File: src/rtl/hfu_pkg.sv
// -----------------------------------------------------------------------------
// hfu_pkg
// Shared types and helpers for the hazard/forwarding unit.
//   hfu_entry_t  : one in-flight tracker entry {valid, dst, wr, load[, setf]}
//   FWD_RF       : fwd_sel value that selects the register file
//   fwd_sel_w()  : width of one forwarding select for a given tracker depth
// Optional feature macro: HFU_FLAG_TRACK_EN (adds the per-entry setf bit).
// -----------------------------------------------------------------------------
package hfu_pkg;

    // Storage width of a destination index; REG_W of the unit must not exceed it.
    localparam int HFU_DST_W = 8;

    localparam int FWD_RF = 0;

    typedef struct packed {
        logic                 valid;
        logic [HFU_DST_W-1:0] dst;
        logic                 wr;
        logic                 load;
`ifdef HFU_FLAG_TRACK_EN
        logic                 setf;
`endif
    } hfu_entry_t;

    // Select 0 is the register file, 1..depth pick a tracker entry.
    function automatic int fwd_sel_w(input int depth);
        return $clog2(depth + 1);
    endfunction

endpackage

File: src/rtl/hfu_tracker.sv
// -----------------------------------------------------------------------------
// hfu_tracker
// Shift-register of in-flight destination writes. Entry 0 is EX, entry
// DEPTH-1 is the oldest. Every cycle each entry moves one stage older; entry 0
// takes the decoded instruction when push=1, otherwise a bubble.
// Optional feature macro: HFU_FLAG_TRACK_EN (via hfu_entry_t layout).
// Ports:
//   clk, rst   : clock, asynchronous active-high reset
//   push       : decoded instruction advances into EX this cycle
//   new_entry  : decoded instruction fields
//   entries    : current tracker contents
// -----------------------------------------------------------------------------
module hfu_tracker
    import hfu_pkg::*;
#(
    parameter int DEPTH = 3
) (
    input  logic                   clk,
    input  logic                   rst,
    input  logic                   push,
    input  hfu_entry_t             new_entry,
    output hfu_entry_t [DEPTH-1:0] entries
);

    // NOTE: every entry is reset, not just valid bits, because a stale entry
    // left valid after reset would forward or stall against garbage.
    always_ff @(posedge clk or posedge rst) begin
        if (rst) begin
            entries <= '0;
        end else begin
            // NOTE: non-blocking so every stage samples its neighbour's old
            // value; blocking here would collapse the whole shift chain.
            entries[0] <= push ? new_entry : '0;
            for (int k = 1; k < DEPTH; k++) begin
                entries[k] <= entries[k-1];
            end
        end
    end

endmodule

File: src/rtl/hazard_fwd_unit.sv
// -----------------------------------------------------------------------------
// hazard_fwd_unit
// Hazard and forwarding unit for the pipelined ARM datapath. Tracks in-flight
// destination writes for DEPTH stages, picks the youngest matching writer for
// each source operand, stalls decode on load-use and chooses live vs saved
// flags for B.LT.
// Optional feature macro: HFU_FLAG_TRACK_EN
//   defined   : setf tracked per entry, flag_live driven
//   undefined : id_sets_flags/id_reads_flags ignored, flag_live tied to 0
// Ports:
//   clk, rst                 : clock, asynchronous active-high reset
//   id_valid                 : decode holds a real instruction
//   id_src, id_src_used      : source indices and per-source read enables
//   id_dst, id_wr            : destination index and write enable
//   id_is_load               : LDUR/LDURB
//   id_sets_flags            : ADDS/SUBS
//   id_reads_flags           : B.LT
//   flush                    : squash decode instruction (taken branch)
//   stall                    : hold IF/ID, bubble into EX
//   fwd_sel                  : per source, 0 = regfile, k = entry k-1 result
//   flag_live                : 1 = live ALU flags, 0 = saved flags
//   stall_cnt                : saturating count of stall cycles
// -----------------------------------------------------------------------------
module hazard_fwd_unit
    import hfu_pkg::*;
#(
    parameter int NUM_SRC  = 2,
    parameter int DEPTH    = 3,
    parameter int REG_W    = 5,
    parameter int ZERO_REG = 31,
    parameter int LOAD_LAT = 2
) (
    input  logic                                     clk,
    input  logic                                     rst,
    input  logic                                     id_valid,
    input  logic [NUM_SRC-1:0][REG_W-1:0]            id_src,
    input  logic [NUM_SRC-1:0]                       id_src_used,
    input  logic [REG_W-1:0]                         id_dst,
    input  logic                                     id_wr,
    input  logic                                     id_is_load,
    input  logic                                     id_sets_flags,
    input  logic                                     id_reads_flags,
    input  logic                                     flush,
    output logic                                     stall,
    output logic [NUM_SRC-1:0][fwd_sel_w(DEPTH)-1:0] fwd_sel,
    output logic                                     flag_live,
    output logic [15:0]                              stall_cnt
);

    localparam int SEL_W = fwd_sel_w(DEPTH);

    hfu_entry_t [DEPTH-1:0] entries;
    hfu_entry_t             new_entry;
    logic                   push;
    logic [NUM_SRC-1:0]     src_haz;

    always_comb begin
        new_entry       = '0;
        new_entry.valid = 1'b1;
        new_entry.dst   = HFU_DST_W'(id_dst);
        new_entry.wr    = id_wr;
        new_entry.load  = id_is_load;
`ifdef HFU_FLAG_TRACK_EN
        new_entry.setf  = id_sets_flags;
`endif
    end

    // A stalled or flushed instruction stays out of EX; a bubble goes in.
    assign push = id_valid & ~stall & ~flush;

    hfu_tracker #(
        .DEPTH (DEPTH)
    ) u_tracker (
        .clk       (clk),
        .rst       (rst),
        .push      (push),
        .new_entry (new_entry),
        .entries   (entries)
    );

    // Scan from oldest to youngest so the youngest match overwrites.
    // A source reading ZERO_REG can only match a ZERO_REG writer, which is
    // excluded, so it always falls back to the register file.
    always_comb begin
        // NOTE: defaults first for every combinational output so no path
        // through the loops leaves a value held (which would infer a latch).
        fwd_sel = '0;
        src_haz = '0;
        for (int s = 0; s < NUM_SRC; s++) begin
            fwd_sel[s] = SEL_W'(FWD_RF);
            if (id_valid && id_src_used[s]) begin
                for (int k = DEPTH - 1; k >= 0; k--) begin
                    if (entries[k].valid && entries[k].wr &&
                        entries[k].dst == HFU_DST_W'(id_src[s]) &&
                        entries[k].dst != HFU_DST_W'(ZERO_REG)) begin
                        fwd_sel[s] = SEL_W'(k + 1);
                        src_haz[s] = entries[k].load && (k < LOAD_LAT - 1);
                    end
                end
            end
        end
    end

    // Flush wins: the instruction is being squashed, so nothing to wait for.
    assign stall = (|src_haz) & ~flush;

`ifdef HFU_FLAG_TRACK_EN
    // Only a setter directly ahead in EX has flags not yet saved.
    assign flag_live = id_valid & id_reads_flags & entries[0].valid & entries[0].setf;
`else
    logic unused_flag_inputs;
    assign unused_flag_inputs = id_sets_flags ^ id_reads_flags;
    assign flag_live = 1'b0;
`endif

    always_ff @(posedge clk or posedge rst) begin
        if (rst) begin
            stall_cnt <= 16'd0;
        end else if (stall && stall_cnt != 16'hFFFF) begin
            stall_cnt <= stall_cnt + 16'd1;
        end
    end

endmodule

File: config.mk
export PLATFORM = ihp-sg13g2
export DESIGN_NAME = hazard_fwd_unit
export DESIGN_NICKNAME = d
export VERILOG_FILES = /design/src/rtl/hfu_pkg.sv /design/src/rtl/hfu_tracker.sv /design/src/rtl/hazard_fwd_unit.sv
export SDC_FILE = /design/constraint.sdc
export NUM_CORES = 1
export LEC_CHECK = 0
export BUFFER_PORTS_ARGS = -buffer_cell sg13g2_buf_2
export CAP_MARGIN = 15
export CORE_MARGIN = 17
export CORE_UTILIZATION = 47
export CTS_BUF_LIST = sg13g2_buf_8 sg13g2_buf_16
export DETAILED_ROUTE_END_ITERATION = 8
export GPL_ROUTABILITY_DRIVEN = 0
export PLACE_DENSITY = 0.8
export SYNTH_ARGS = -nofsm -noshare
export SYNTH_HDL_FRONTEND = slang
export SYNTH_SLANG_ARGS = --single-unit
File: constraint.sdc
create_clock -name clk -period 1.5 [get_ports clk]
set_input_delay 0.225 -clock clk [delete_from_list [all_inputs] [get_ports clk]]
set_output_delay 0.225 -clock clk [all_outputs]
set_load 0.1 [all_outputs]
File: ihp-sg13g2_excerpts/config.mk
# From ihp-sg13g2/config.mk (excerpt)
# A value set with ?= is a default, which the design's own settings replace.
export DONT_USE_CELLS += \
sg13g2_lgcp_1 \
sg13g2_sighold \
sg13g2_slgcp_1 \
sg13g2_dfrbp_2
export CORE_MARGIN ?= 17.5
export PLACE_DENSITY ?= 0.65
export MIN_ROUTING_LAYER    ?= Metal2
export MAX_ROUTING_LAYER    ?= Metal5
File: ihp-sg13g2_excerpts/tech.lef
# From ihp-sg13g2/lef/sg13g2_tech.lef (excerpt)
LAYER Metal1
  TYPE ROUTING ;
  DIRECTION HORIZONTAL ;
  PITCH 0.42 ;
  WIDTH 0.16 ;
END Metal1
LAYER Metal2
  TYPE ROUTING ;
  DIRECTION VERTICAL ;
  PITCH 0.48 ;
  WIDTH 0.20 ;
END Metal2
LAYER Metal3
  TYPE ROUTING ;
  DIRECTION HORIZONTAL ;
  PITCH 0.42 ;
  WIDTH 0.20 ;
END Metal3
LAYER Metal4
  TYPE ROUTING ;
  DIRECTION VERTICAL ;
  PITCH 0.48 ;
  WIDTH 0.20 ;
END Metal4
LAYER Metal5
  TYPE ROUTING ;
  DIRECTION HORIZONTAL ;
  PITCH 0.42 ;
  WIDTH 0.20 ;
END Metal5
# From ihp-sg13g2/lef/sg13g2_stdcell.lef (excerpt)
SITE CoreSite
  CLASS CORE ;
  SIZE 0.48 BY 3.78 ;
END CoreSite
File: ihp-sg13g2_excerpts/setRC.tcl
# From ihp-sg13g2/setRC.tcl (excerpt)
# Resistance in kohm and capacitance in pF, per um of wire. Final timing uses extracted values instead.
set_layer_rc -layer Metal2 -resistance 2.53519E-03 -capacitance 1.69121E-04
set_layer_rc -layer Metal3 -resistance 1.54329E-03 -capacitance 1.82832E-04
set_layer_rc -layer Metal4 -resistance 6.31424E-04 -capacitance 1.66454E-04
set_layer_rc -layer Metal5 -resistance 6.84051E-04 -capacitance 8.57431E-05
set_wire_rc -signal -resistance 2.07259E-03 -capacitance 1.73072E-04
set_wire_rc -clock -resistance 2.48603E-03 -capacitance 1.44812E-04
File: ihp-sg13g2_excerpts/cells.lib
/* Excerpt of the cell library that the flow read, with its values unchanged. Cells: for some kinds
   of gate, the type with the most instances after synthesis of the first run. Some cells of the
   worst setup path after synthesis of the first run are included. Delay tables are given for some
   arcs of that path, cut to the rows and columns near its slews and loads. Where several tables fit
   an arc's edges, the slowest sets its delay; tables that set no delay on this path are left out.
   Further tables are examples, with their first few index points only. Other cells, attributes and
   tables are omitted. */
/* ihp-sg13g2/lib/sg13g2_stdcell_typ_1p20V_25C.lib */
library (sg13g2_stdcell_typ_1p20V_25C) {
  delay_model : table_lookup;
  capacitive_load_unit (1,pf);
  leakage_power_unit : "1pW";
  time_unit : "1ns";
  voltage_unit : "1V";
  input_threshold_pct_fall : 50;
  input_threshold_pct_rise : 50;
  nom_temperature : 25;
  nom_voltage : 1.2;
  output_threshold_pct_fall : 50;
  output_threshold_pct_rise : 50;
  slew_lower_threshold_pct_fall : 20;
  slew_lower_threshold_pct_rise : 20;
  slew_upper_threshold_pct_fall : 80;
  slew_upper_threshold_pct_rise : 80;
  operating_conditions (sg13g2_stdcell_typ_1p20V_25C) {
    process : 1;
    temperature : 25;
    voltage : 1.2;
  }
  lu_table_template (TIMING_DELAY_7x7ds1) {
    variable_1 : input_net_transition;
    variable_2 : total_output_net_capacitance;
  }
  power_lut_template (passive_POWER_7x1ds1) {
    variable_1 : input_transition_time;
  }
  cell (sg13g2_a221oi_1) {
    area : 14.5152;
    pin (Y) {
      direction : "output";
      function : "!((A1*A2)+(B1*B2)+C1)";
      timing () {
        related_pin : "B2";
        timing_sense : negative_unate;
        timing_type : combinational;
        when : "(A1 * !A2 * B1 * !C1)";
        cell_rise (TIMING_DELAY_7x7ds1) {
          index_1 ("0.0186, 0.0966, 0.174");
          index_2 ("0.039, 0.0648, 0.108");
          values ( \
            "0.444153, 0.670791, 1.05023", \
            "0.475176, 0.70241, 1.08132", \
            "0.502094, 0.729024, 1.10886" \
          );
        }
      }
    }
    pin (A1) {
      direction : "input";
      capacitance : 0.00296655;
      rise_capacitance : 0.00294125;
      fall_capacitance : 0.00299185;
    }
    pin (A2) {
      direction : "input";
      capacitance : 0.00300247;
      rise_capacitance : 0.00305076;
      fall_capacitance : 0.00295419;
    }
    pin (B1) {
      direction : "input";
      capacitance : 0.00292453;
      rise_capacitance : 0.00291621;
      fall_capacitance : 0.00293285;
    }
    pin (B2) {
      direction : "input";
      capacitance : 0.00302059;
      rise_capacitance : 0.00308525;
      fall_capacitance : 0.00295594;
    }
    pin (C1) {
      direction : "input";
      capacitance : 0.0028559;
      rise_capacitance : 0.00293337;
      fall_capacitance : 0.00277843;
    }
  }
  cell (sg13g2_and2_1) {
    area : 9.072;
    cell_leakage_power : 137.61;
    pin (X) {
      direction : "output";
      function : "(A*B)";
      timing () {
        related_pin : "B";
        timing_sense : positive_unate;
        timing_type : combinational;
        cell_fall (TIMING_DELAY_7x7ds1) {
          index_1 ("0.0186, 0.0966");
          index_2 ("0.001, 0.0234");
          values ( \
            "0.0614448, 0.117965", \
            "0.0973659, 0.155017" \
          );
        }
      }
    }
    pin (A) {
      direction : "input";
      capacitance : 0.00254256;
      rise_capacitance : 0.00254437;
      fall_capacitance : 0.00254074;
    }
    pin (B) {
      direction : "input";
      capacitance : 0.00253612;
      rise_capacitance : 0.0025895;
      fall_capacitance : 0.00248274;
    }
  }
  cell (sg13g2_dfrbpq_1) {
    area : 48.9888;
    cell_leakage_power : 510.516;
    pin (Q) {
      direction : "output";
      function : "IQ";
      timing () {
        related_pin : "CLK";
        timing_sense : non_unate;
        timing_type : rising_edge;
        cell_fall (TIMING_DELAY_7x7ds1) {
          index_1 ("0.0186, 0.0966, 0.174");
          index_2 ("0.001, 0.0234");
          values ( \
            "0.154285, 0.209118", \
            "0.191894, 0.246853", \
            "0.217177, 0.272107" \
          );
        }
      }
    }
    pin (CLK) {
      direction : "input";
      capacitance : 0.00276968;
      rise_capacitance : 0.00296935;
      fall_capacitance : 0.00253673;
      internal_power () {
        rise_power (passive_POWER_7x1ds1) {
          index_1 ("0.0186, 0.0966");
          values ( \
            "0.0110468, 0.0106605" \
          );
        }
      }
    }
    pin (D) {
      direction : "input";
      capacitance : 0.00141962;
      rise_capacitance : 0.00140953;
      fall_capacitance : 0.00142972;
    }
    pin (RESET_B) {
      direction : "input";
      capacitance : 0.00508666;
      rise_capacitance : 0.00509659;
      fall_capacitance : 0.00507838;
    }
    ff (IQ,IQN) {
      clear : "RESET_B'";
      clocked_on : "CLK";
      next_state : "D";
    }
  }
  cell (sg13g2_inv_1) {
    area : 5.4432;
    pin (Y) {
      direction : "output";
      function : "!(A)";
      timing () {
        related_pin : "A";
        timing_sense : negative_unate;
        timing_type : combinational;
        cell_fall (TIMING_DELAY_7x7ds1) {
          index_1 ("0.0966, 0.174");
          index_2 ("0.001, 0.0234");
          values ( \
            "0.0396842, 0.11785", \
            "0.0504068, 0.151895" \
          );
        }
      }
    }
    pin (A) {
      direction : "input";
      capacitance : 0.00286745;
      rise_capacitance : 0.0029192;
      fall_capacitance : 0.00281571;
    }
  }
  cell (sg13g2_nand3_1) {
    area : 9.072;
    pin (Y) {
      direction : "output";
      function : "!(A*B*C)";
      timing () {
        related_pin : "C";
        timing_sense : negative_unate;
        timing_type : combinational;
        cell_fall (TIMING_DELAY_7x7ds1) {
          index_1 ("0.0186, 0.0966");
          index_2 ("0.001, 0.0234, 0.039");
          values ( \
            "0.0571511, 0.192513, 0.285443", \
            "0.0828929, 0.223763, 0.317191" \
          );
        }
      }
    }
    pin (A) {
      direction : "input";
      capacitance : 0.00287977;
      rise_capacitance : 0.00291574;
      fall_capacitance : 0.0028438;
    }
    pin (B) {
      direction : "input";
      capacitance : 0.00300949;
      rise_capacitance : 0.00311491;
      fall_capacitance : 0.00290407;
    }
    pin (C) {
      direction : "input";
      capacitance : 0.00297917;
      rise_capacitance : 0.00310025;
      fall_capacitance : 0.00285809;
    }
  }
  cell (sg13g2_nand4_1) {
    area : 10.8864;
    cell_leakage_power : 91.5718;
    pin (Y) {
      direction : "output";
      function : "!(A*B*C*D)";
    }
    pin (A) {
      direction : "input";
      capacitance : 0.00287103;
      rise_capacitance : 0.00290247;
      fall_capacitance : 0.00283958;
    }
    pin (B) {
      direction : "input";
      capacitance : 0.00301034;
      rise_capacitance : 0.00310698;
      fall_capacitance : 0.00291369;
    }
    pin (C) {
      direction : "input";
      capacitance : 0.00302907;
      rise_capacitance : 0.00313842;
      fall_capacitance : 0.00291972;
    }
    pin (D) {
      direction : "input";
      capacitance : 0.00299934;
      rise_capacitance : 0.00312127;
      fall_capacitance : 0.00287742;
    }
  }
  cell (sg13g2_nor4_1) {
    area : 10.8864;
    pin (Y) {
      direction : "output";
      function : "!(A+B+C+D)";
      timing () {
        related_pin : "A";
        timing_sense : negative_unate;
        timing_type : combinational;
        cell_rise (TIMING_DELAY_7x7ds1) {
          index_1 ("0.0186, 0.0966, 0.174");
          index_2 ("0.001, 0.0234");
          values ( \
            "0.11587, 0.382602", \
            "0.141161, 0.408673", \
            "0.158012, 0.427982" \
          );
        }
      }
    }
    pin (A) {
      direction : "input";
      capacitance : 0.00298675;
      rise_capacitance : 0.0029524;
      fall_capacitance : 0.00302109;
    }
    pin (B) {
      direction : "input";
      capacitance : 0.003003;
      rise_capacitance : 0.00299387;
      fall_capacitance : 0.00301212;
    }
    pin (C) {
      direction : "input";
      capacitance : 0.00297233;
      rise_capacitance : 0.00298617;
      fall_capacitance : 0.00295848;
    }
    pin (D) {
      direction : "input";
      capacitance : 0.00283259;
      rise_capacitance : 0.00292446;
      fall_capacitance : 0.00274073;
    }
  }
  cell (sg13g2_xnor2_1) {
    area : 14.5152;
    cell_leakage_power : 194.767;
    pin (Y) {
      direction : "output";
      function : "!(A^B)";
    }
    pin (A) {
      direction : "input";
      capacitance : 0.00562179;
      rise_capacitance : 0.00565498;
      fall_capacitance : 0.0055886;
    }
    pin (B) {
      direction : "input";
      capacitance : 0.00508831;
      rise_capacitance : 0.00510961;
      fall_capacitance : 0.00506701;
    }
  }
}
## Word level (Yosys, flattened, before mapping)

Cells that the tools add are included.

- Bits in registers: 47
- Bits of input ports: 25
- Output and inout bits: 22
- Word-level logic and storage cells: 59

- Add/subtract/negate cells: 1
- Equal/unequal tests: 10
- Mux-type cells: 13
- Bitwise gates (word level): 5
- Reduce and logical (&&, ||, !) cells: 19

Operator list:

| kind | number |
|---|---|
| $eq 8x5->1 | 6 |
| $ne 8x5->1 const B | 3 |
| $logic_and 1x1->1 | 18 |
| $add 16x1->16 const B | 1 |
| $mux 2 | 8 |
| $ne 16x16->1 const B | 1 |
| $mux 11 | 1 |
| $mux 1 | 4 |
| $and 1x1->1 | 3 |
| $not 1->1 | 2 |
| $reduce_or 2->1 | 1 |

## Depth between registers and ports, before layout

Gate-level depths: netlist of the first run.

- Word-level depth: 11
- Mapped depth: 7
- Gate-level depth less buffers: 6

## Modules after synthesis

Synthesis of the first run repeated with hierarchy kept, for this count alone.

- Cell total of the unflattened synthesis: 208
- Area, all modules: 4185.7 um^2

Modules (own cells, without submodules):

| module | instances | cells an instance | area each (um^2) | seq. area each (um^2) |
|---|---|---|---|---|
| hazard_fwd_unit | 1 | 162 | 2440.3 | 783.8 |
| hfu_tracker | 1 | 46 | 1745.5 | 1616.6 |

## Worst setup path after synthesis of the first run

Ideal clock, no wire load.

- Kind: reg-to-output
- From: register u_tracker.entries[25] (netlist name)
- To: output port fwd_sel[3] in the netlist's numbering
- Arrival: 1.630 ns
- Data required time: 1.275 ns
- Slack: -0.355 ns
- Cell stages (with the launch flop): 7
- Path buffers: 0
- Cells stage by stage: dfrbpq_1 > and2_1 > nand4_1 > nand3_1 > nor4_1 > inv_1 > a221oi_1

RTL lines:

| item | line | text |
|---|---|---|
| to (decl) | hazard_fwd_unit.sv:45 | `output logic [NUM_SRC-1:0][fwd_sel_w(DEPTH)-1:0] fwd_sel,` |

## Cells and area after synthesis of the first run, for the excerpt's cell types

Cells by type:

| cell | number | area (um^2) |
|---|---|---|
| dfrbpq_1 | 38 | 1861.6 |
| xnor2_1 | 23 | 333.8 |
| and2_1 | 14 | 127.0 |
| nand4_1 | 12 | 130.6 |
| nand3_1 | 11 | 99.8 |
| a221oi_1 | 2 | 29.0 |
| nor4_1 | 2 | 21.8 |
| inv_1 | 2 | 10.9 |
| types not in the excerpt (19) | 62 | 763.8 |
| all cells | 166 | 3378.4 |

## Cell delays on the worst setup path before layout of the first run

Ideal clock, no wire load.

- Kind: reg-to-output
- Launch clock arrival: 0.0000 ns

Arcs:

| cell | arc | transitions | input slew (ns) | load capacitance (pF) | arc delay (ns) | arrival at the output (ns) |
|---|---|---|---|---|---|---|
| dfrbpq_1 | CLK -> Q | rise -> fall | 0.0000 | 0.0126 | 0.1737 | 0.1737 |
| and2_1 | B -> X | fall -> fall | 0.0478 | 0.0029 | 0.0796 | 0.2534 |
| nand4_1 | D -> Y | fall -> rise | 0.0216 | 0.0031 | 0.0417 | 0.2950 |
| nand3_1 | C -> Y | rise -> fall | 0.0402 | 0.0060 | 0.0951 | 0.3901 |
| nor4_1 | A -> Y | fall -> rise | 0.0749 | 0.0060 | 0.1938 | 0.5839 |
| inv_1 | A -> Y | rise -> fall | 0.1644 | 0.0030 | 0.0577 | 0.6416 |
| a221oi_1 | B2 -> Y | fall -> rise | 0.0408 | 0.1000 | 0.9888 | 1.6304 |

- Arrival: 1.6304 ns
- Data required time: 1.2750 ns
- Slack: -0.3554 ns

==> results of run 1 <==
-- cell type report --
class,instances,area [um2],share of cell area (%)
clock buffer,9,212.3,4.994
sequential,38,1883,44.30
clock inverter,7,38.10,0.8963
tie,1,7.258,0.1707
inverter,2,10.89,0.2561
multi-input combinational,121,1466,34.49
timing repair buffer,62,633.2,14.90
-- sequential cells by signal, indices dropped and copies added, names as in the netlist --
signal / count
stall_cnt: 16
u_tracker.entries: 22
-- where the power goes --
part           internal, mW  switching (mW)
Combinational        0.0490          0.0578
Sequential             1.40          0.0126
Clock                 0.454           0.267
-- logic make-up after synthesis --
family | Yosys count | synth area share [%]
flops | 38 | 55.10
compound gates | 9 | 3.060
xor+xnor | 43 | 18.47
buf+inv | 6 | 2.095
simple gates | 68 | 20.52
other cells | 1 | 0.2148
mux | 1 | 0.5371
-- worst max-delay path, cell delays in order (launching register included) --
cell	delay [ns]
dfrbpq_2	0.19
and2_1	0.07
nand4_1	0.05
nand3_1	0.14
nor4_2	0.12
nand3_1	0.19
o21ai_1	0.18
buf_8	0.15
-- cells in the mapped netlist --
master | number | area (um2)
a22oi_1 | 1 | 10.85
a21oi_1 | 3 | 27.22
dfrbpq_1 | 38 | 1862
nand2_1 | 10 | 72.58
inv_1 | 2 | 10.89
and4_1 | 8 | 116.1
buf_1 | 1 | 7.258
buf_8 | 1 | 23.59
tielo | 1 | 7.258
nand3_1 | 11 | 99.79
nor4_2 | 2 | 43.55
nand4_1 | 12 | 130.6
nor4_1 | 2 | 21.77
nand2b_1 | 3 | 27.22
xnor2_1 | 23 | 333.8
nor3_1 | 2 | 18.14
nor2_1 | 2 | 14.52
a221oi_1 | 2 | 29.03
o21ai_1 | 1 | 9.072
and3_1 | 1 | 12.70
or2_1 | 1 | 9.072
xor2_1 | 20 | 290.3
mux2_1 | 1 | 18.14
a21o_1 | 1 | 12.70
buf_4 | 2 | 29.03
a21oi_2 | 1 | 14.52
and2_1 | 14 | 127.0
-- what timing repair did --
action	in CTS	in global routing
setup endpoints to repair	4	5
setup buffers	0	3
gates resized for setup	8	13
pin swaps	4	10
cloned	0	0
hold buffers	0	0
-- worst paths after layout --
check / startpoint / end / cells after the start
setup / recovery: u_tracker.entries[24] / fwd_sel[0] / 7
hold / removal: id_is_load / u_tracker.entries[0] / 2
setup reg to reg: u_tracker.entries[5] / stall_cnt[12] / 8
hold reg to reg: u_tracker.entries[21] / u_tracker.entries[32] / 0
max in group asynchronous: rst / u_tracker.entries[16] / 4
min in group asynchronous: rst / u_tracker.entries[6] / 3
-- layer usage --
layer   GRT usage (%)  vias to the layer above  wire (um)
Metal1              -                      753          -
Metal2          15.66                      587       3520
Metal3          9.184                       16       2441
Metal4              0                        0         82
Metal5              0                        -          0
-- stage by stage --
step                util [%]  power (mW)  cells   TNS [ns]
floorplan                  -       1.478    166    -0.4707
global placement       57.93       1.522    221          0
detailed placement     57.93       1.526    221          0
CTS                    62.39       2.247    237  -0.003183
global route           63.39       2.309    240    -0.1549
finish                 63.39       2.242    240          0
==> results.md, run 1 <==
- Fillers: around 330
- Minimum clock period after layout: 1.491 ns
- Sink Count: 38
- IR Drop Worst-Case VDD: about 6 mV
- Min-delay worst type: in2reg
- Detailed-route wire length: 6044 um
- PwrDens: 527.4 nW/um2
- Worst hold slack: just over 0.2 ns
- Synthesized area per cell: 20.35 um2
- IO buf count: 43
- Die extent in y: around 120 um
- Period utilization: 99.40%
- Post-synthesis register bit count: 38
- Max cap viols: 0
- Most frequent cells in the layout: 40 x buf_2, 26 x dfrbpq_1, 23 x xnor2_1
- H-tree levels: 3
- Netlist area before placement: 3378 um2
- Cell count after synthesis: 166
- Later-pin clock latency in the skew report: around 0.17 ns
- Overall routing resource usage: 6.017%
- CP required: 1.27 ns
- Measured slew at the worst slew-check pin: 0.2690 ns
- First DRT Iteration DRCs: 105
- Sequential fraction of the synthesis area: 55.10%
- Worst Skew: approximately 0.0029 ns
- Max frequency: 670.7 MHz
- CP max FO: 3
- Pleak: roughly 180 nW
- Outcome: finished clean
- Share of cells above drive strength 1: slightly above 30%
- Final setup fails: 0
- DRC errors left: 0
- Global-route wire length before repair: 9165 um
- Initial DRT Pass Iterations: 4
- Fin area: 4251 um2
- Post-route ant nets: 0
- N_diodes: 0
- Setup ws final: 0.008989 ns
- Root Driver: buf_8
- Vias in the first global route: 1422
- Clk buf depth: 2
- CP startpoint kind: flop
- DR vias/cell: 5.650
- Die extent in x: 118.8 um
- Setup WS pre-CTS: around 0.029 ns
- Tap Count: 0
- Grt total ovfl: 0
- Die area: 14110 um2
- Slew Limit Fails: 0
- R2R Setup Slk: 0.13 ns
- Dpl hpwl: 4706 um
- Area growth syn-to-layout: 25.83%
- CP arrival: approximately 1.3 ns
- Crit path capture type: primary output
- Nets: between 200 and 300
- Num CTS Buffers: 9
- Placement Rows: 21
- Normalized max-slew margin: around 89%
- Synth warn: 1
- Critical path class: reg2out
- CTS tree: built
- Routed WL per cell: 25.18 um
- Initial antenna violation count: 0
- Unrepaired setup endpoints after global routing: true
- Clock transition at path regs: 0.03 ns
- Starting Density: 50.38%
- Via count: between 1k and 1.5k
- CORE AREA: between 6000 and 7000 um2
- Final Hold Vio Count: 0
- Pin count of the biggest net entering global routing: 9
- Pins over their fanout limit: 0
- Most common cell after layout, fill and taps aside: buf_2
- Synth unique cells: 27
- Placed Instance Area: 3885 um2
- Mapped Nets: approximately 190
- # IOs: 47
Note: power is estimated with default switching activity, not from simulation.
==> run 2: changes to the inputs <==
--- a/config.mk
+++ b/config.mk
@@ -7,6 +7,7 @@
 export LEC_CHECK = 0
 export BUFFER_PORTS_ARGS = -buffer_cell sg13g2_buf_2
 export CAP_MARGIN = 15
+export CORE_ASPECT_RATIO = 0.75
 export CORE_MARGIN = 17
 export CORE_UTILIZATION = 47
 export CTS_BUF_LIST = sg13g2_buf_8 sg13g2_buf_16
==> results.md, run 2 (synthesis gave the netlist of run 1 again) <==
- Most common cell after layout, fill and taps aside: buf_2
- Final Hold Vio Count: 0 (unchanged)
- CORE AREA: 6630 um2 (-1.1%)
- DRC errors left: 0 (unchanged)
- Final setup fails: 1 (+1)
- Slew Limit Fails: 0 (unchanged)
- CTS tree: built
- Fin area: 4360 um2 (+2.6%)
- Initial DRT Pass Iterations: 4 (unchanged)
- Unrepaired setup endpoints after global routing: true
- CP max FO: 3 (unchanged)
- Overall routing resource usage: 6.447% (+0.43 points)
- CP startpoint kind: flop
- Clk buf depth: 2 (unchanged)
- Outcome: finished, violations left
- Pleak: 174.1 nW (-5.2%)
- Placed Instance Area: 3905 um2 (+0.51%)
- Dpl hpwl: 4954 um (+5.3%)
- Num CTS Buffers: 9 (unchanged)
- IR Drop Worst-Case VDD: 4.076 mV (-30%)
- Share of cells above drive strength 1: 31.98% (+1.6 points)
- Biggest registers after layout: u_tracker.entries: 22 flops, stall_cnt: 16 flops
- CP arrival: 1.29 ns (+0.02 ns)
- IO buf count: 43 (unchanged)
- CP required: 1.27 ns (about the same)
- Tap Count: 0 (unchanged)
- Die extent in y: 107.4 um (-9.6%)
- Root Driver: buf_8
- Die area: 14170 um2 (+0.43%)
- N_diodes: 0 (unchanged)
- First DRT Iteration DRCs: 38 (-64%)
- Pins over their fanout limit: 0 (unchanged)
- Failing checks: setup timing
- CP max stage delay: 0.23 ns (+0.04 ns)
- Vias in the first global route: 1437 (+1.1%)
- Starting Density: 50.96% (+0.58 points)
- Pin count of the biggest net entering global routing: 9 (unchanged)
- Biggest register: u_tracker.entries
- Sink Count: 38 (unchanged)
- Most frequent cells in the layout: 40 x buf_2, 25 x dfrbpq_1, 23 x xnor2_1
- Minimum clock period after layout: 1.515 ns (+0.02399 ns)
- Setup ws final: -0.01501 ns (-0.02399 ns)
- Global-route wire length before repair: 9741 um (+6.3%)
- Nets: 268 (+3.1%)
- Routed WL per cell: 26.66 um (+5.8%)
- Min-delay worst type: in2reg
- DR vias/cell: 5.834 (+3.3%)
- Largest register FFs: 22 (unchanged)
- Clock transition at path regs: 0.03 ns (about the same)
- Via count: 1441 (+6.3%)
- Crit-path slowest cell: nor4_2
- Measured slew at the worst slew-check pin: 0.2499 ns (-0.01901 ns)
- Max frequency: 660.1 MHz (-1.6%)
- Period utilization: 101.0% (+1.6 points)
- Crit path capture type: primary output
- Post-route ant nets: 0 (unchanged)
- Critical path class: reg2out
- Max cap viols: 0 (unchanged)
- PwrDens: 513.2 nW/um2 (-2.7%)
- Die extent in x: 131.9 um (+11%)
- Grt total ovfl: 0 (unchanged)
- Worst Skew: 0.002870 ns (-0.00002677 ns)
- H-tree levels: 3 (unchanged)
- CP cell instances: xnor2_1, nand3_1, nor4_2, inv_1, a221oi_1, buf_8
- Normalized max-slew margin: 90.03% (+0.76 points)
- # hold bufs at CTS: 0 (unchanged)
- Fillers: 323 (-2.7%)
- Util after Layout: 65.76% (+2.4 points)
- Initial antenna violation count: 0 (unchanged)
- Detailed-route wire length: 6584 um (+8.9%)
- Area growth syn-to-layout: 29.05%
- # IOs: 47 (unchanged)
- Later-pin clock latency in the skew report: 0.17 ns (about the same)
- Placement Rows: 18 (-14%)
[run 2: cell types whose count changed in the layout (fill, tap and decap cells not counted), sizes merged]
| cell | delta |
|---|---|
| buf | +8 |
| inv | -1 |
[run 2: cell type report]
type	instances	area, um2	share of cell area (%)
Sequential cell	38	1885	43.24
Multi-Input combinational cell	121	1464	33.58
Timing Repair Buffer	70	747.5	17.15
Clock buffer	9	212.3	4.869
Clock inverter	6	32.66	0.7491
Inverter	2	10.89	0.2497
Tie cell	1	7.258	0.1665
[run 2: final timing paths]
kind / startpoint / slack (ns) / depth (start not counted) / endpoint
min: id_dst[4] / 0.21 / 2 / u_tracker.entries[6]
min reg2reg: u_tracker.entries[10] / 0.21 / 0 / u_tracker.entries[21]
max in group asynchronous: rst / 0.75 / 4 / u_tracker.entries[2]
max: u_tracker.entries[27] / -0.02 / 6 / fwd_sel[3]
min in group asynchronous: rst / 0.28 / 2 / stall_cnt[12]
max reg2reg: u_tracker.entries[2] / 0.04 / 8 / stall_cnt[13]
[run 2: timing repair]
item / in CTS / in global routing
gates resized for setup: 8 / 22
setup buffers: 3 / 8
pin swaps: 8 / 19
setup endpoints to repair: 5 / 17
[run 2: stage by stage]
step | std cells | setup slack (ns) | setup TNS [ns] | hold slack [ns] | total power [mW]
after floorplan | 166 | -0.3113 | -0.4707 | 0.1931 | 1.478
final | 247 | -0.01501 | -0.01501 | 0.2054 | 2.237
after global routing | 247 | -0.06655 | -0.4139 | 0.1939 | 2.302
after CTS | 242 | -0.02627 | -0.04357 | 0.1959 | 2.242
after detailed placement | 224 | 0.006756 | 0 | 0.1992 | 1.527
after global placement | 224 | 0.04822 | 0 | 0.1947 | 1.522
[run 2: metal layers]
layer / routed length (um) / global-route usage [%]
Metal5: 0 / 0
Metal4: 194 / 0
Metal3: 2796 / 9.597
Metal2: 3593 / 17.41
[run 2: critical path: cells and delay by family, from the launching register on]
family	cells	cell delay [ns]
buf+inv	2	0.26
compound gates	1	0.23
xor+xnor	1	0.09
flops	1	0.20
simple gates	2	0.35
[run 2: report_power, final]
group	internal, mW	switching, mW
sequential	1.40	0.0132
clock	0.452	0.260
combinational	0.0500	0.0603
total	1.90	0.333
==> run 3: changes to the inputs <==
--- a/config.mk
+++ b/config.mk
@@ -9,11 +9,11 @@
 export CAP_MARGIN = 15
 export CORE_ASPECT_RATIO = 0.75
 export CORE_MARGIN = 17
-export CORE_UTILIZATION = 47
+export CORE_UTILIZATION = 30
 export CTS_BUF_LIST = sg13g2_buf_8 sg13g2_buf_16
 export DETAILED_ROUTE_END_ITERATION = 8
 export GPL_ROUTABILITY_DRIVEN = 0
-export PLACE_DENSITY = 0.8
+export PLACE_DENSITY = 0.58
 export SYNTH_ARGS = -nofsm -noshare
 export SYNTH_HDL_FRONTEND = slang
 export SYNTH_SLANG_ARGS = --single-unit
==> results.md, run 3 (synthesis gave the netlist of run 1 again) <==
- Outcome: finished, violations left
- Failing checks: setup timing
- Pleak: 408.3 nW (+130%)
- Starting Density: 31.87% (-19 points)
- DRC errors left: 0 (unchanged)
- PwrDens: 502.4 nW/um2 (-2.1%)
- Final Hold Vio Count: 0 (unchanged)
- Overall routing resource usage: 4.740% (-1.7 points)
- CTS tree: built
- Reg-to-Reg Start: u_tracker.entries[5]
- CP dominant cell by count: buf_2
- # hold bufs at CTS: 0 (unchanged)
- H-tree levels: 3 (unchanged)
- Final setup fails: 1 (unchanged)
- DR vias/cell: 5.437 (-6.8%)
- Post-route ant nets: 0 (unchanged)
- CP required: 1.27 ns (about the same)
- Share of cells above drive strength 1: 29.92% (-2.1 points)
- Setup TNS: -0.003465 ns (+0.01154 ns)
- Placement Rows: 23 (+5)
- Fillers: 667 (+110%)
- Final std cells w/o fill: 254 (+2.8%)
- Pin count of the biggest net entering global routing: 9 (unchanged)
- Via count: 1381 (-4.2%)
- Pins over their fanout limit: 0 (unchanged)
- Measured slew at the worst slew-check pin: 0.3153 ns (+0.06540 ns)
- Biggest register: u_tracker.entries
- IR Drop Worst-Case VDD: 5.074 mV (+24%)
- Die area: 19710 um2 (+39%)
- Root Driver: buf_8
- Unrepaired setup endpoints after global routing: true
- Min-delay worst type: reg2reg
- Slew Limit Fails: 0 (unchanged)
- First DRT Iteration DRCs: 105 (+180%)
- Setup ws final: -0.003465 ns (+0.01154 ns)
- Tap Count: 0 (unchanged)
- Die extent in x: 156.5 um (+19%)
- Clock transition at path regs: 0.03 ns (about the same)
- Sink Count: 38 (unchanged)
- IO buf count: 43 (unchanged)
- Grt total ovfl: 0 (unchanged)
- R2R Setup Slk: 0.05 ns (about the same)
- Die extent in y: 125.9 um (+17%)
- Most common cell after layout, fill and taps aside: buf_2
- # IOs: 47 (unchanged)
- CP cell instances: and2_1, nand4_1, nand3_1, nor4_2, buf_2, inv_1, a221oi_1, buf_2, buf_16
- Most frequent cells in the layout: 42 x buf_2, 30 x dfrbpq_1, 24 x buf_1
- Critical Path Source: u_tracker.entries[25]
- Global-route wire length before repair: 10170 um (+4.4%)
- Period utilization: 100.2% (-0.77 points)
- Area growth syn-to-layout: 32.44%
- Critical path class: reg2out
- Minimum clock period after layout: 1.503 ns (-0.01154 ns)
- Max frequency: 665.1 MHz (+0.77%)
- CP max stage delay: 0.19 ns (-0.04 ns)
- Initial antenna violation count: 0 (unchanged)
- Max cap viols: 0 (unchanged)
- Detailed-route wire length: 6637 um (+0.80%)
- Normalized max-slew margin: 87.42% (-2.6 points)
- Worst Skew: 0.003779 ns (+0.0009087 ns)
- Vias in the first global route: 1535 (+6.8%)
- Clk buf depth: 2 (unchanged)
- Initial DRT Pass Iterations: 4 (unchanged)
- Crit path capture type: primary output
- Later-pin clock latency in the skew report: 0.17 ns (about the same)
- Critical path endpoint: fwd_sel[3]
- Nets: 274 (+2.2%)
- Routed WL per cell: 26.13 um (-2.0%)
- CP max FO: 3 (unchanged)
- Crit-path slowest cell: dfrbpq_2
- CP arrival: 1.28 ns (about the same)
- Worst reg2reg path depth: 7 (-1)
- Dpl hpwl: 5262 um (+6.2%)
- CP startpoint kind: flop
- Placed Cells incl. Taps: 227 (+1.3%)
- RR Endpoint: stall_cnt[14]
- Num CTS Buffers: 9 (unchanged)
- CORE AREA: 10600 um2 (+60%)
- Largest register FFs: 22 (unchanged)
- Biggest registers after layout: u_tracker.entries: 22 flops, stall_cnt: 16 flops
- N_diodes: 0 (unchanged)
## run 3: metal layers
metal   GRT usage (%)  share of wire (%)  wire (um)  vias up
Metal5              0                  0          0        -
Metal4              0                1.3         86        0
Metal3          8.814                 51       3382       19
Metal2          10.25                 48       3167      581
Metal1              -                  -          -      781
## run 3: worst min path at each step
stage / to / startpoint / slack, ns / depth (start not counted)
after floorplan: u_tracker.entries[21] / u_tracker.entries[10] / 0.19 / 0
after global placement: u_tracker.entries[23] / u_tracker.entries[12] / 0.20 / 0
after detailed placement: u_tracker.entries[23] / u_tracker.entries[12] / 0.20 / 0
after CTS: u_tracker.entries[4] / id_dst[2] / 0.19 / 2
after global routing: u_tracker.entries[1] / id_wr / 0.19 / 2
final: u_tracker.entries[23] / u_tracker.entries[12] / 0.20 / 0
## run 3: area by class of cell
class	count	area, um2	area share (%)
Sequential cell	38	1876	41.93
Multi-Input combinational cell	121	1470	32.85
Timing Repair Buffer	76	860.0	19.22
Clock buffer	9	212.3	4.745
Clock inverter	7	38.10	0.8516
Inverter	2	10.89	0.2433
Tie cell	1	7.258	0.1622
## run 3: per-stage QoR
stage | worst slack (ns) | cell area, um2 | hold WS [ns] | utilization [%] | power [mW]
6_report | -0.003465 | 4474 | 0.2021 | 42.21 | 2.248
5_1_grt | -0.1059 | 4474 | 0.1894 | 42.21 | 2.319
4_1_cts | 0.0001608 | 4353 | 0.1925 | 41.06 | 2.269
3_5_place_dp | 0.006041 | 4053 | 0.1954 | 38.24 | 1.528
3_3_place_gp | 0.02128 | 4053 | 0.1975 | 38.24 | 1.526
2_1_floorplan | -0.3113 | 3398 | 0.1931 | - | 1.478
## run 3: worst max-delay path, delay by kind of cell (launching register included)
kind | cells | cell delay, ns
simple gates | 4 | 0.43
buf+inv | 4 | 0.36
flops | 1 | 0.19
compound gates | 1 | 0.12
## run 3: power breakdown
group / total, mW / switching [mW] / internal, mW
logic: 0.108 / 0.0580 / 0.0503
registers: 1.41 / 0.0123 / 1.40
clock network: 0.727 / 0.273 / 0.454
## run 3: timing repair
item / in CTS / in global routing
setup buffers: 3 / 8
pin swaps: 6 / 10
resized for setup: 4 / 11
setup endpoints to repair: 5 / 17
hold endpoints to repair: 0 / 0
